`config.mk`:
```
export PLATFORM = ihp-sg13g2
export DESIGN_NAME = mac_pe_driver
export DESIGN_NICKNAME = d
export VERILOG_FILES = /design/src/rtl/mac_pe_pkg.sv /design/src/rtl/mac_pe_drv_cnt.sv /design/src/rtl/mac_pe_driver.sv
export SDC_FILE = /design/constraint.sdc
export NUM_CORES = 1
export LEC_CHECK = 0
export ABC_AREA = 1
export BUFFER_PORTS_ARGS = -buffer_cell sg13g2_buf_4
export CORE_ASPECT_RATIO = 1.5
export CORE_MARGIN = 18
export CORE_UTILIZATION = 25
export CTS_CLUSTER_DIAMETER = 80
export DETAILED_ROUTE_END_ITERATION = 8
export GPL_TIMING_DRIVEN = 0
export HOLD_SLACK_MARGIN = 0.08
export SLEW_MARGIN = 25
export SYNTH_ARGS = -nofsm -noshare
export SYNTH_HDL_FRONTEND = slang
export SYNTH_SLANG_ARGS = --single-unit
export TNS_END_PERCENT = 50
```
`constraint.sdc`:
```
create_clock -name clk -period 3.4 [get_ports clk]
set_input_delay 0.51 -clock clk [delete_from_list [all_inputs] [get_ports clk]]
set_output_delay 0.51 -clock clk [all_outputs]
set_load 0.02 [all_outputs]
```
`src/rtl/mac_pe_pkg.sv`:
```
// Shared definitions for the MAC PE control register file and its command driver.
// Holds the register map, CTRL bit positions, op encodings and the driver state enum.
package mac_pe_pkg;

    localparam logic [1:0] REG_CTRL = 2'd0;
    localparam logic [1:0] REG_X    = 2'd1;
    localparam logic [1:0] REG_Y    = 2'd2;
    localparam logic [1:0] REG_YOUT = 2'd3;

    localparam int CTRL_LOAD_WEIGHT = 0;
    localparam int CTRL_VALID_IN    = 1;

    localparam logic OP_LOAD    = 1'b0;
    localparam logic OP_COMPUTE = 1'b1;

    typedef enum logic [3:0] {
        IDLE,
        WR_X,
        WR_Y,
        CTRL_ON,
        CTRL_OFF,
        WAIT,
        RD_REQ,
        RD_WAIT,
        RESP
    } drv_state_t;

    // CTRL word that starts the given operation: one-hot on the matching bit.
    function automatic logic [31:0] ctrl_word(input logic op);
        ctrl_word = (op == OP_COMPUTE) ? (32'd1 << CTRL_VALID_IN) : (32'd1 << CTRL_LOAD_WEIGHT);
    endfunction

endpackage

```
`src/rtl/mac_pe_drv_cnt.sv`:
```
// Loadable down-counter with zero flag; shared by the PE-latency wait and the read timeout.
module mac_pe_drv_cnt #(
    parameter int W = 5
) (
    input  logic         clk,
    input  logic         rst_n,
    input  logic         load,
    input  logic [W-1:0] load_value,
    input  logic         dec,
    output logic         zero
);

    logic [W-1:0] count;

    always_ff @(posedge clk or negedge rst_n) begin
        if (!rst_n) begin
            count <= '0;
        end else if (load) begin
            count <= load_value;
        end else if (dec && (count != '0)) begin
            count <= count - W'(1);
        end
    end

    assign zero = (count == '0);

endmodule

```
`src/rtl/mac_pe_driver.sv`:
```
// Expands load-weight / compute commands into MAC PE register writes, waits the PE latency,
// reads back y_out and returns it (or a timeout error) on the result port.
module mac_pe_driver
    import mac_pe_pkg::*;
#(
    parameter int PE_LAT     = 2,
    parameter int RD_TIMEOUT = 16
) (
    input  logic        clk,
    input  logic        rst_n,
    input  logic        cmd_valid,
    output logic        cmd_ready,
    input  logic        cmd_op,
    input  logic [7:0]  cmd_x,
    input  logic [31:0] cmd_y,
    output logic        res_valid,
    input  logic        res_ready,
    output logic [31:0] res_data,
    output logic        res_err,
    output logic        busy,
    output logic [1:0]  reg_addr,
    output logic        reg_read,
    output logic        reg_write,
    output logic [31:0] reg_writedata,
    input  logic [31:0] reg_readdata,
    input  logic        reg_readdatavalid
);

    localparam int CNT_MAX = (PE_LAT > RD_TIMEOUT) ? PE_LAT : RD_TIMEOUT;
    localparam int CNT_W   = $clog2(CNT_MAX + 1);

    drv_state_t state, next_state;

    logic        op_q, nxt_op;
    logic [7:0]  x_q, nxt_x;
    logic [31:0] y_q, nxt_y;

    logic [1:0]  nxt_reg_addr;
    logic        nxt_reg_read, nxt_reg_write, nxt_res_valid, nxt_res_err;
    logic [31:0] nxt_reg_writedata, nxt_res_data;

    logic             cnt_load, cnt_dec, cnt_zero;
    logic [CNT_W-1:0] cnt_value;

    mac_pe_drv_cnt #(.W(CNT_W)) u_cnt (
        .clk        (clk),
        .rst_n      (rst_n),
        .load       (cnt_load),
        .load_value (cnt_value),
        .dec        (cnt_dec),
        .zero       (cnt_zero)
    );

    assign cmd_ready = (state == IDLE);
    assign busy      = (state != IDLE);

    always_ff @(posedge clk or negedge rst_n) begin
        if (!rst_n) begin
            state         <= IDLE;
            op_q          <= OP_LOAD;
            x_q           <= '0;
            y_q           <= '0;
            reg_addr      <= REG_CTRL;
            reg_read      <= 1'b0;
            reg_write     <= 1'b0;
            reg_writedata <= '0;
            res_valid     <= 1'b0;
            res_data      <= '0;
            res_err       <= 1'b0;
        end else begin
            state         <= next_state;
            op_q          <= nxt_op;
            x_q           <= nxt_x;
            y_q           <= nxt_y;
            reg_addr      <= nxt_reg_addr;
            reg_read      <= nxt_reg_read;
            reg_write     <= nxt_reg_write;
            reg_writedata <= nxt_reg_writedata;
            res_valid     <= nxt_res_valid;
            res_data      <= nxt_res_data;
            res_err       <= nxt_res_err;
        end
    end

    // Bus outputs are registered, so they are decoded from the state being entered.
    // Counters load N-1 so each waiting state lasts exactly N cycles.
    always_comb begin
        next_state        = state;
        nxt_op            = op_q;
        nxt_x             = x_q;
        nxt_y             = y_q;
        nxt_res_data      = res_data;
        nxt_res_err       = res_err;
        nxt_res_valid     = 1'b0;
        nxt_reg_addr      = REG_CTRL;
        nxt_reg_read      = 1'b0;
        nxt_reg_write     = 1'b0;
        nxt_reg_writedata = '0;
        cnt_load          = 1'b0;
        cnt_value         = '0;
        cnt_dec           = 1'b0;

        case (state)
            IDLE: begin
                if (cmd_valid) begin
                    nxt_op     = cmd_op;
                    nxt_x      = cmd_x;
                    nxt_y      = cmd_y;
                    next_state = WR_X;
                end
            end
            WR_X:    next_state = (op_q == OP_COMPUTE) ? WR_Y : CTRL_ON;
            WR_Y:    next_state = CTRL_ON;
            CTRL_ON: next_state = CTRL_OFF;
            CTRL_OFF: begin
                if (op_q == OP_COMPUTE) begin
                    next_state = WAIT;
                    cnt_load   = 1'b1;
                    cnt_value  = CNT_W'(PE_LAT - 1);
                end else begin
                    next_state = IDLE;
                end
            end
            WAIT: begin
                if (cnt_zero) begin
                    next_state = RD_REQ;
                end else begin
                    cnt_dec = 1'b1;
                end
            end
            RD_REQ: begin
                next_state = RD_WAIT;
                cnt_load   = 1'b1;
                cnt_value  = CNT_W'(RD_TIMEOUT - 1);
            end
            RD_WAIT: begin
                if (reg_readdatavalid) begin
                    nxt_res_data = reg_readdata;
                    nxt_res_err  = 1'b0;
                    next_state   = RESP;
                end else if (cnt_zero) begin
                    nxt_res_data = '0;
                    nxt_res_err  = 1'b1;
                    next_state   = RESP;
                end else begin
                    cnt_dec = 1'b1;
                end
            end
            RESP: begin
                if (res_ready) begin
                    next_state = IDLE;
                end
            end
            default: next_state = IDLE;
        endcase

        case (next_state)
            WR_X: begin
                nxt_reg_write     = 1'b1;
                nxt_reg_addr      = REG_X;
                nxt_reg_writedata = {24'd0, nxt_x};
            end
            WR_Y: begin
                nxt_reg_write     = 1'b1;
                nxt_reg_addr      = REG_Y;
                nxt_reg_writedata = nxt_y;
            end
            CTRL_ON: begin
                nxt_reg_write     = 1'b1;
                nxt_reg_addr      = REG_CTRL;
                nxt_reg_writedata = ctrl_word(nxt_op);
            end
            CTRL_OFF: begin
                nxt_reg_write     = 1'b1;
                nxt_reg_addr      = REG_CTRL;
                nxt_reg_writedata = '0;
            end
            RD_REQ: begin
                nxt_reg_read = 1'b1;
                nxt_reg_addr = REG_YOUT;
            end
            RESP:    nxt_res_valid = 1'b1;
            default: ;
        endcase
    end

endmodule

```
After elaboration in Yosys (flattened, before gate mapping)
Index checks and enable logic that the tools add are counted.
{ "totals": {"regBits": 120, "input_bits": 78, "out_inout_bits": 72, "word_cells": 69} }
{ "classes": {"add_sub_neg": 1, "n_eq_ne": 14, "n_mux": 33, "n_reduce_logical": 9} }
{ "op_table": {"columns": ["op", "count"], "rows": [
  ["$mux W32", 4],
  ["$pmux W32 S3", 1],
  ["$pmux W4 S9", 1],
  ["$eq A4 B3 Y1 const B", 6],
  ["$mux W4", 5],
  ["$eq A4 B2 Y1 const B", 4],
  ["$mux W8", 2],
  ["$mux W1", 12],
  ["$mux W5", 2],
  ["$eq A4 B1 Y1 const B", 2],
  ["$eq A4 B4 Y1 const B", 2],
  ["$pmux W4 S2", 1],
  ["$pmux W2 S3", 1],
  ["$logic_not A5 Y1", 1],
  ["$reduce_bool A5 Y1", 1],
  ["$sub A5 B1 Y5 const B", 1],
  ["$logic_not A4 Y1", 1],
  ["$pmux W1 S2", 2],
  ["$reduce_bool A2 Y1", 2],
  ["$reduce_bool A4 Y1", 1],
  ["$reduce_or A4 Y1", 1],
  ["$mux W3", 1],
  ["$mux W2", 1],
  ["$reduce_and A2 Y1", 1],
  ["$logic_and A1 B1 Y1", 1]
]} }

Logic depth before layout (Yosys ltp)
Gate-level depths: netlist of run 1.
{ "depth": {"depth_word": 7, "depth_mapped": 11, "ltp_nobuf": 10} }

By module
A second synthesis of run 1 with hierarchy kept.
{ "hier_totals": {"hier_cells": 417, "area_unflattened_um2": 8217.4} }
{ "by_module_without_submodules": {"columns": ["mod", "n_inst", "cells_per_inst", "area_per_inst_um2", "seq_area_each_um2"], "rows": [
  ["mac_pe_driver", 1, 370, 7627.7, 5192.8],
  ["mac_pe_drv_cnt", 1, 47, 589.7, 244.9]
]} }

Least setup slack after synthesis of run 1
No wires, ideal clock.
{ "synth_path": {"path_type": "reg2reg", "startpoint": "register, netlist name res_valid", "endpoint": "register reg_writedata[13]", "setup_ns": 0.123, "arrival_time_ns": 1.333, "required_ns": 3.277, "slack_ns": 1.944, "stages_incl_launch_ff": 9, "n_path_buf": 2, "period_less_slack_ns": 1.456, "cell_sequence": "dfrbpq_1 > nor2_1 > inv_1 > nor2_1 > nand2_1 > buf_1 > buf_1 > o21ai_1 > nor2_2"} }
{ "synth_lines": {"columns": ["element", "line", "source"], "rows": [
  ["end signal: assignment", "mac_pe_driver.sv:78", "reg_writedata <= nxt_reg_writedata;"],
  ["end: declaration", "mac_pe_driver.sv:24", "output logic [31:0] reg_writedata,"]
]} }

Worst setup path after layout of run 1
{ "layout_path": {"startpoint": "register u_cnt.count[1]", "endpoint": "register reg_writedata[24]"} }
{ "layout_between": {"elab_chain_len": 6, "elab_cells_between_ends": 9, "classes_between": "eq/ne (3); mux (5); reduce/logical (1)"} }
{ "layout_lines": {"columns": ["element", "line", "source"], "rows": [
  ["start: declaration", "mac_pe_drv_cnt.sv:13", "logic [W-1:0] count;"],
  ["start signal: assignment", "mac_pe_drv_cnt.sv:19", "count <= load_value;"],
  ["start signal: assignment", "mac_pe_drv_cnt.sv:21", "count <= count - W'(1);"],
  ["$logic_not A5 Y1 (*)", "mac_pe_drv_cnt.sv:25", "assign zero = (count == '0);"],
  ["$mux W4", "mac_pe_driver.sv:141", "end else if (cnt_zero) begin"],
  ["$mux W4", "mac_pe_driver.sv:137", "if (reg_readdatavalid) begin"],
  ["$pmux W4 S9 (*)", "mac_pe_driver.sv:103", "case (state)"],
  ["$eq A4 B2 Y1 / $eq A4 B1 Y1 (equally long branches)", "mac_pe_driver.sv:157", "case (next_state)"],
  ["$pmux W32 S3 (*)", "mac_pe_driver.sv:157", null],
  ["named net nxt_reg_writedata[24]", "mac_pe_driver.sv:40", "logic [31:0] nxt_reg_writedata, nxt_res_data;"]
]} }
The timed path passes the listed nets; every way through them passes the cells marked *.
A chain may end at the register's enable or synchronous reset.

==> flow_summary.toml, run 1 <==
[floorplan]
initial_utilization_pct = 25.2
design.core.area_mm2 = 0.0322
fp-row-count = 58
die_height_um = 257
dieWidth_um = 183
io_pins = 150
fp.dieArea_mm2 = 0.0470
taps = 0

[placement]
gp_congestion = 0.515
io_buffers = 149
post_dp_cell_area_mm2 = 0.0105
place_ws_ns = 1.19
place_hpwl_um = 15300

[sta]
fmax_mhz = 477
rsz0062_at_grt = "no"
worstMarginPinSlew_ns = 0.293
fanout_violations = 1
period_minus_slack_ns = 2.10
timing.hold.ws_ns = 0.289
finalSetupViolCount = 0
fin_crit_sh_pct = 61.6
finalClockSkew_ns = 0.00653
slew_headroom_pct = 88.3
finalHoldViolCount = 0
final-max-slew-violation-count = 0
tns_ns = 0
setup_ws_ns = 1.30

[logic_synthesis]
ys_types = 20
synth_cells = 438
yosysSeqAreaShare_pct = 67.0
synth_nets = 516
synth_area_mm2 = 0.00812
syn_avg_cell_area_um2 = 18.5
ys_seq_elements = 111
synth.yosys.warnings = 1

[detailed_routing]
avgViaCountPerCell = 5.20
drt.antenna.violating_nets = 0
drt_pass1_iterations = 4
totalWireLength_um = 18800
wl_per_cell_um = 29.4
drc = 0
drt_iter0_drc = 134
vias = 3326

[global_routing]
gr-total-overflow = 0
grt_pass1_wl_um = 27700
antenna_found_initial = 0
grt_pass1_vias = 3682
track_usage_pct = 5.50
grt_max_degree = 17

[finish]
final_cell_mix = "150 x buf_4, 111 x dfrbpq_1, 82 x inv_1, 68 x o21ai_1, 62 x nand2_1"
diodes = 0
layout_commonest_cell = "buf_4"
final_nets = 719
drive_gt1_share_pct = 30.5
utilization_pct = 35.1
area_growth_pct = 39.1
stdcell_area_mm2 = 0.0113

[worst_setup_path]
crit_fanout = 8
max_stage_delay_ns = 0.23
crit_chain = "nor2_2 -> nand4_1 -> nand3_1 -> nand3_1 -> buf_4 -> buf_1 -> nor3_2 -> buf_1 -> nand2_2 -> buf_8 -> buf_1 -> nor2_2"
cp-end-kind = "flip-flop"
r2r_start = "u_cnt.count[1]"
required_ns = 3.57
cp_num_buf_inv = 5
path_common_cell = "buf_1"
rrSetupSlack_ns = 1.30
cp.depth = 12
crit_arrival_ns = 2.26
startpoint = "u_cnt.count[1]"
r2r_cells = 12
critPathKind = "reg -> reg"
cp_slowest_cell = "buf_1"
critical_path.top_delay_family = "simple AND/OR/NAND/NOR gates"
startpoint_type = "flip-flop"

[clock_tree]
h-tree-depth = 4
path_clk_slew_ns = 0.03
cts_buffers = 17
cts_resized = 0
cts_hold_buf = 0
cts_tree = "done"
cts_buffer_depth = 2
worstSkewPairLatency_ns = 0.30
cts_setup_buffers = 0
cts-root-buf = "buf_8"
clock_sinks = 111

[run]
drv_cap = 0

[status]
status = "finished, violations left"
violations = "fanout limit"

[min_path]
min_delay_path_depth = 2
worstHoldStart = "res_data[17]"
min_path_type = "reg -> reg"

[power]
peakVddDrop_uv = 6320
p_leak_uw = 1.39
p_per_area_mw_per_mm2 = 456
## routing by layer
layer | vias up | GRT usage, % | wire, um
Metal1 | 1850 | - | -
Metal4 | 0 | 0 | 3
Metal3 | 2 | 9.03 | 8620
Metal2 | 1474 | 13.4 | 10200
Metal5 | - | 0 | 0
## area by class of cell
class | count | area (um2)
clock inverters | 1 | 5.44
clock buffers | 17 | 749
multi-input cells | 230 | 2090
flip-flops and latches | 111 | 5440
fillers | 2078 | 20900
plain buffers | 16 | 156
inverters | 81 | 441
repair buffers | 184 | 2420
## report_power, final
part / internal (uW) / switching (uW)
clock: 705 / 378
combinational: 646 / 829
sequential: 2480 / 117
## state kept, by name, summed over array words and instances, names as in the netlist
signal,count
res_err,1
op_q,1
reg_read,1
res_data,32
reg_write,1
u_cnt.count,5
reg_writedata,32
state,3
res_valid,1
reg_addr,2
y_q,32
## cell usage after synthesis
cell        n  area share (%)
nor3_2      2            0.40
nor2_2     22             2.9
nand4_1     1            0.13
nand2_2     2            0.27
nor2b_1     1            0.11
nand2b_1   25             2.8
nand2_1    62             5.5
buf_4       1            0.18
dfrbpq_1  111              67
nand3b_1    1            0.16
mux2_1      8             1.8
nor3_1      2            0.22
nand3_1    11             1.2
a22oi_1     2            0.27
inv_1      81             5.4
nor2_1     15             1.3
o21ai_1    68             7.6
buf_8       2            0.58
buf_1      13             1.2
a21oi_1     8            0.89
## cells by family (layout without fill, tap and decap cells)
family / Yosys count / after routing / share of synthesized area (%)
AO/OA/AOI/OAI: 78 / 78 / 8.76
buffers and inverters: 97 / 299 / 7.35
flip-flops: 111 / 111 / 67.0
multiplexers: 8 / 8 / 1.79
AND/OR/NAND/NOR: 144 / 144 / 15.1
## path summary, 6_finish.rpt
path / end
max: reg_writedata[24]
min: res_data[17]
max reg2reg: reg_writedata[24]
min reg2reg: res_data[17]
max in group asynchronous: reg_writedata[26]
min in group asynchronous: reg_writedata[11]
## metrics by stage
step	cells	total power, uW
after floorplan	438	3440
after global placement	587	4030
after detailed placement	622	4120
after CTS	640	5230
after global routing	640	5440
final	640	5150
## worst register-to-register path, stage delays in order, from the launching register on
cell,delay [ns]
dfrbpq_1,0.20
nor2_2,0.10
nand4_1,0.22
nand3_1,0.10
nand3_1,0.09
buf_4,0.09
buf_1,0.15
nor3_2,0.17
buf_1,0.23
nand2_2,0.19
buf_8,0.13
buf_1,0.21
nor2_2,0.09
(Power assumes the default switching activity.)
==> run 2, diff against run 1 <==
- ABC_AREA: 1 -> 0
- clock period: 3.4 -> 1.8 ns (I/O delays scaled with it)
==> flow_summary.toml, run 2 <==
[clock_tree]
cts_buffer_depth = 2
clock_sinks = 111
h-tree-depth = 4
worstSkewPairLatency_ns = 0.30
cts-root-buf = "buf_8"
cts_hold_buf = 0
cts_buffers = 17
path_clk_slew_ns = 0.03
cts_tree = "done"

[worst_setup_path]
cp_slowest_cell = "nor4_2"
regToRegEndpoint = "reg_writedata[5]"
critPathKind = "reg -> reg"
rrSetupSlack_ns = 0.15
crit_chain = "buf_8 -> buf_2 -> nor4_2 -> and2_1 -> buf_4 -> buf_8 -> buf_2 -> mux2_1 -> nand4_1 -> o21ai_1"
max_stage_delay_ns = 0.28
crit_fanout = 8
required_ns = 1.96
cp_num_buf_inv = 5
crit_arrival_ns = 1.81
startpoint_type = "flip-flop"
cp-end-kind = "flip-flop"
critical_path.top_delay_family = "simple AND/OR/NAND/NOR gates"
r2r_cells = 10
r2r_start = "state[0]"

[logic_synthesis]
synth_top_area_share_pct = 66.1
ys_seq_elements = 111
yosysTopAreaCell = "dfrbpq_1"
synth_cells = 353
yosys.cell_count.top_type = "dfrbpq_1"
synth_nets = 431
synth_ff_type = "dfrbpq_1"
synth_area_mm2 = 0.00823
ys_types = 29
yosysSeqAreaShare_pct = 66.1
synth.yosys.warnings = 1
ys_top_cells_by_count = "111 x dfrbpq_1, 38 x and2_1, 36 x mux2_1, 33 x a21o_1, 20 x nor2b_2"
syn_avg_cell_area_um2 = 23.3
synth_area_leaders = "dfrbpq_1 66%, mux2_1 7.9%, a21o_1 5.1%"

[detailed_routing]
drt_pass1_iterations = 4
totalWireLength_um = 19400
wl_per_cell_um = 34.8
avgViaCountPerCell = 5.81
drt.antenna.violating_nets = 0
drt_iter0_drc = 181
vias = 3250
drc = 0

[sta]
fanout_violations = 1
slew_headroom_pct = 86.4
worstMarginPinSlew_ns = 0.341
setup_ws_ns = 0.153
fmax_mhz = 607
finalSetupViolCount = 0
rsz0062_at_grt = "no"
final-max-slew-violation-count = 0
finalClockSkew_ns = 0.00716
period_minus_slack_ns = 1.65
fin_crit_sh_pct = 91.5
finalHoldViolCount = 0

[finish]
multi_input_area_mm2 = 0.00247
n_fill_cell = 2006
top_regs = "reg_writedata (32), res_data (32), y_q (32)"
seq_area_mm2 = 0.00544
layout_commonest_cell = "buf_4"
diodes = 0
drive_gt1_share_pct = 37.6
area_growth_pct = 39.5
final_nets = 638
final_cell_mix = "158 x buf_4, 111 x dfrbpq_1, 40 x buf_1, 38 x and2_1, 36 x mux2_1"

[power]
peakVddDrop_uv = 8170
p_per_area_mw_per_mm2 = 921
finalPower_uw = 10600
p_leak_uw = 1.41

[global_routing]
grt_pass1_vias = 3640
track_usage_pct = 5.65
grt_pass1_wl_um = 28800
antenna_found_initial = 0
grt_max_degree = 17
gr-total-overflow = 0

[floorplan]
taps = 0
design.core.area_mm2 = 0.0324
fp.dieArea_mm2 = 0.0475
io_pins = 150
fp-row-count = 58
dieWidth_um = 184
initial_utilization_pct = 25.4
die_height_um = 258

[status]
status = "finished, violations left"
violations = "fanout limit"

[min_path]
min_path_type = "in -> reg"
worstHoldStart = "res_ready"
whs_endpoint = "res_valid"
min_delay_path_depth = 2

[placement]
place_ws_ns = -0.207
place_hpwl_um = 16100
gp_congestion = 0.556
io_buffers = 149

[run]
drv_cap = 0
==> run 2: cell count changes after synthesis, moves of 18 or more <==
cell and delta:
nor2_2 -22, o21ai_1 -49, and2_1 +38, nor2b_2 +20
inv_1 -66, a21o_1 +33, nand2b_1 -18, mux2_1 +28
nand2_1 -59
==> run 2: routing by layer <==
metal	track usage (%)	part of all wire, %	wire, um
Metal2	14.0	53	10400
Metal3	8.97	45	8730
Metal4	0.198	1.7	331
Metal5	0	0	0
==> run 2: cell type report <==
cell class | instances | area share (%)
Timing Repair Buffer | 188 | 21.6
Clock buffer | 17 | 6.53
Clock inverter | 1 | 0.0474
Sequential cell | 111 | 47.4
Inverter | 15 | 0.727
Buffer | 20 | 2.17
Multi-Input combinational cell | 207 | 21.5
==> run 2: logic make-up (layout without fill, tap and decap cells) <==
kind of cell              after synthesis  count (layout)  share of synthesized area [%]
xor gates and xnor gates                1               1                          0.176
muxes                                  36              36                           7.94
DFF                                   111             111                           66.1
AOI/OAI and AO/OA                      64              64                           8.82
and+or+nand+nor                       106             106                           13.0
buffers and inverters                  35             241                           4.01
==> run 2: how the worst max path moves through the flow <==
stage,endpoint,cells after the start,start
floorplan,reg_writedata[13],7,state[1]
global placement,reg_writedata[18],8,state[2]
detailed placement,reg_writedata[18],12,state[0]
CTS,reg_writedata[18],12,state[0]
global route,res_data[29],7,res_valid
finish,reg_writedata[5],10,state[0]
==> run 2: through the flow <==
step / instances / hold WS [ns] / cell area [um2] / TNS [ns] / utilization (%)
CTS: 558 / 0.121 / 11400 / 0 / 35.3
detailed placement: 540 / 0.274 / 10700 / -2.99 / 32.9
global placement: 502 / 0.271 / 10400 / 0 / 32.1
finish: 559 / 0.123 / 11500 / 0 / 35.4
global route: 559 / 0.0973 / 11500 / 0 / 35.4
floorplan: 353 / 0.259 / 8230 / 0 / -
==> run 2: repair_timing <==
| action | CTS | global route |
|---|---|---|
| gates resized for setup | 4 | 11 |
| endpoints found under the setup margin | 16 | 30 |
| setup buffers | 0 | 1 |
==> run 2: power by group <==
part / switching [uW] / internal (uW) / total [uW]
combinational: 1550 / 1810 / 3360
clock: 696 / 1330 / 2030
sequential: 313 / 4880 / 5190
total: 2550 / 8020 / 10600
==> run 3, diff against run 2 <==
- PLACE_DENSITY: unset -> 0.57
==> flow_summary.toml, run 3 (synthesis results as in run 2) <==
[status]
status = "finished, violations left"
violations = "fanout limit"

[finish]
layout_commonest_cell = "buf_4"
final_nets = 637
top_regs = "reg_writedata (32), res_data (32), y_q (32)"
area_growth_pct = 39.2
stdcell_area_mm2 = 0.0115
utilization_pct = 35.3
final_cell_mix = "155 x buf_4, 111 x dfrbpq_1, 41 x buf_1, 38 x and2_1, 36 x mux2_1"
drive_gt1_share_pct = 37.3
n_fill_cell = 2034
diodes = 0

[sta]
worstMarginPinSlew_ns = 0.324
rsz0062_at_grt = "no"
fanout_violations = 1
period_minus_slack_ns = 1.69
setup_ws_ns = 0.109
final-max-slew-violation-count = 0
fin_crit_sh_pct = 94.0
finalClockSkew_ns = 0.0127
tns_ns = 0
finalSetupViolCount = 0
fmax_mhz = 591
finalHoldViolCount = 0
slew_headroom_pct = 87.1

[global_routing]
grt_pass1_wl_um = 28700
grt_pass1_vias = 3616
gr-total-overflow = 0
grt_max_degree = 17
track_usage_pct = 5.58
antenna_found_initial = 0

[power]
p_per_area_mw_per_mm2 = 921
peakVddDrop_uv = 7840
p_leak_uw = 1.40

[worst_setup_path]
cp_num_buf_inv = 5
r2r_start = "state[0]"
cp.depth = 9
crit_arrival_ns = 1.87
critPathKind = "reg -> reg"
crit_fanout = 8
max_stage_delay_ns = 0.27
required_ns = 1.98
startpoint = "state[0]"
cp-end-kind = "flip-flop"
path_common_cell = "buf_4"
critical_path.top_delay_family = "buffers and inverters"
startpoint_type = "flip-flop"
cp_slowest_cell = "nor4_2"
r2r_cells = 9
crit_chain = "buf_8 -> buf_2 -> nor4_2 -> and2_1 -> buf_4 -> buf_4 -> buf_1 -> mux2_1 -> nor2b_2"

[detailed_routing]
highest_layer = "Metal4"
totalWireLength_um = 19400
wl_metal4_um = 117
wl_per_cell_um = 34.7
drt_iter0_drc = 162
avgViaCountPerCell = 5.74
wl_metal3_um = 8980
vias = 3205
wl_metal2_um = 10300
drc = 0
drt_pass1_iterations = 4
drt.antenna.violating_nets = 0

[floorplan]
design.core.area_mm2 = 0.0324
fp-row-count = 58
io_pins = 150
fp.dieArea_mm2 = 0.0475
taps = 0
dieWidth_um = 184
initial_utilization_pct = 25.4
die_height_um = 258

[placement]
place_ws_ns = -0.194
gp_congestion = 0.555
place_hpwl_um = 15800
post_dp_cell_area_mm2 = 0.0107
io_buffers = 149

[min_path]
worstHoldStart = "res_ready"
min_delay_path_depth = 2
min_path_type = "in -> reg"

[clock_tree]
cts-root-buf = "buf_8"
cts_tree = "done"
path_clk_slew_ns = 0.03
cts_buffers = 17
cts_buffer_depth = 2
h-tree-depth = 4
clock_sinks = 111
worstSkewPairLatency_ns = 0.30

[run]
drv_cap = 0
run 3: cell count changes in the layout (fill, tap and decap cells not counted):
| cell | delta |
|---|---|
| buf_2 | +1 |
| buf_4 | -3 |
| buf_1 | +1 |
run 3: layout make-up:
cell class	instances	area (um2)	share of cell area, %
buffer	20	249	2.17
clock inverter	1	5.44	0.0475
inverter	15	83.5	0.729
sequential	111	5440	47.5
multi-input combinational	207	2470	21.6
timing repair buffer	187	2460	21.5
clock buffer	17	749	6.54
run 3: timing repair:
item / CTS / global route
gates cloned: 0 / 0
setup buffers: 0 / 1
hold buffers: 0 / 0
setup endpoints to repair: 17 / 20
gates resized for setup: 6 / 4
run 3: stage by stage:
step                hold WS (ns)  total power (uW)  instances
CTS                        0.127             10600        557
floorplan                  0.259              7010        353
finish                     0.136             10500        558
detailed placement         0.288              8550        539
global route               0.119             11000        558
global placement           0.272              8350        502
run 3: final timing paths:
| path | end | slack (ns) |
|---|---|---|
| setup / recovery | reg_writedata[14] | 0.11 |
| hold / removal | res_valid | 0.14 |
| setup reg to reg | reg_writedata[14] | 0.11 |
| hold reg to reg | u_cnt.count[4] | 0.29 |
| max in group asynchronous | y_q[13] | 0.67 |
| min in group asynchronous | y_q[6] | 0.56 |
run 3: where the power goes:
group	switching, uW	internal [uW]
combinational	1540	1790
sequential	303	4880
clock	702	1330
run 3: layer usage:
metal,up-vias,global-route usage [%]
Metal3,20,8.94
Metal1,1703,-
Metal4,0,0.0566
Metal5,-,0
Metal2,1482,13.9
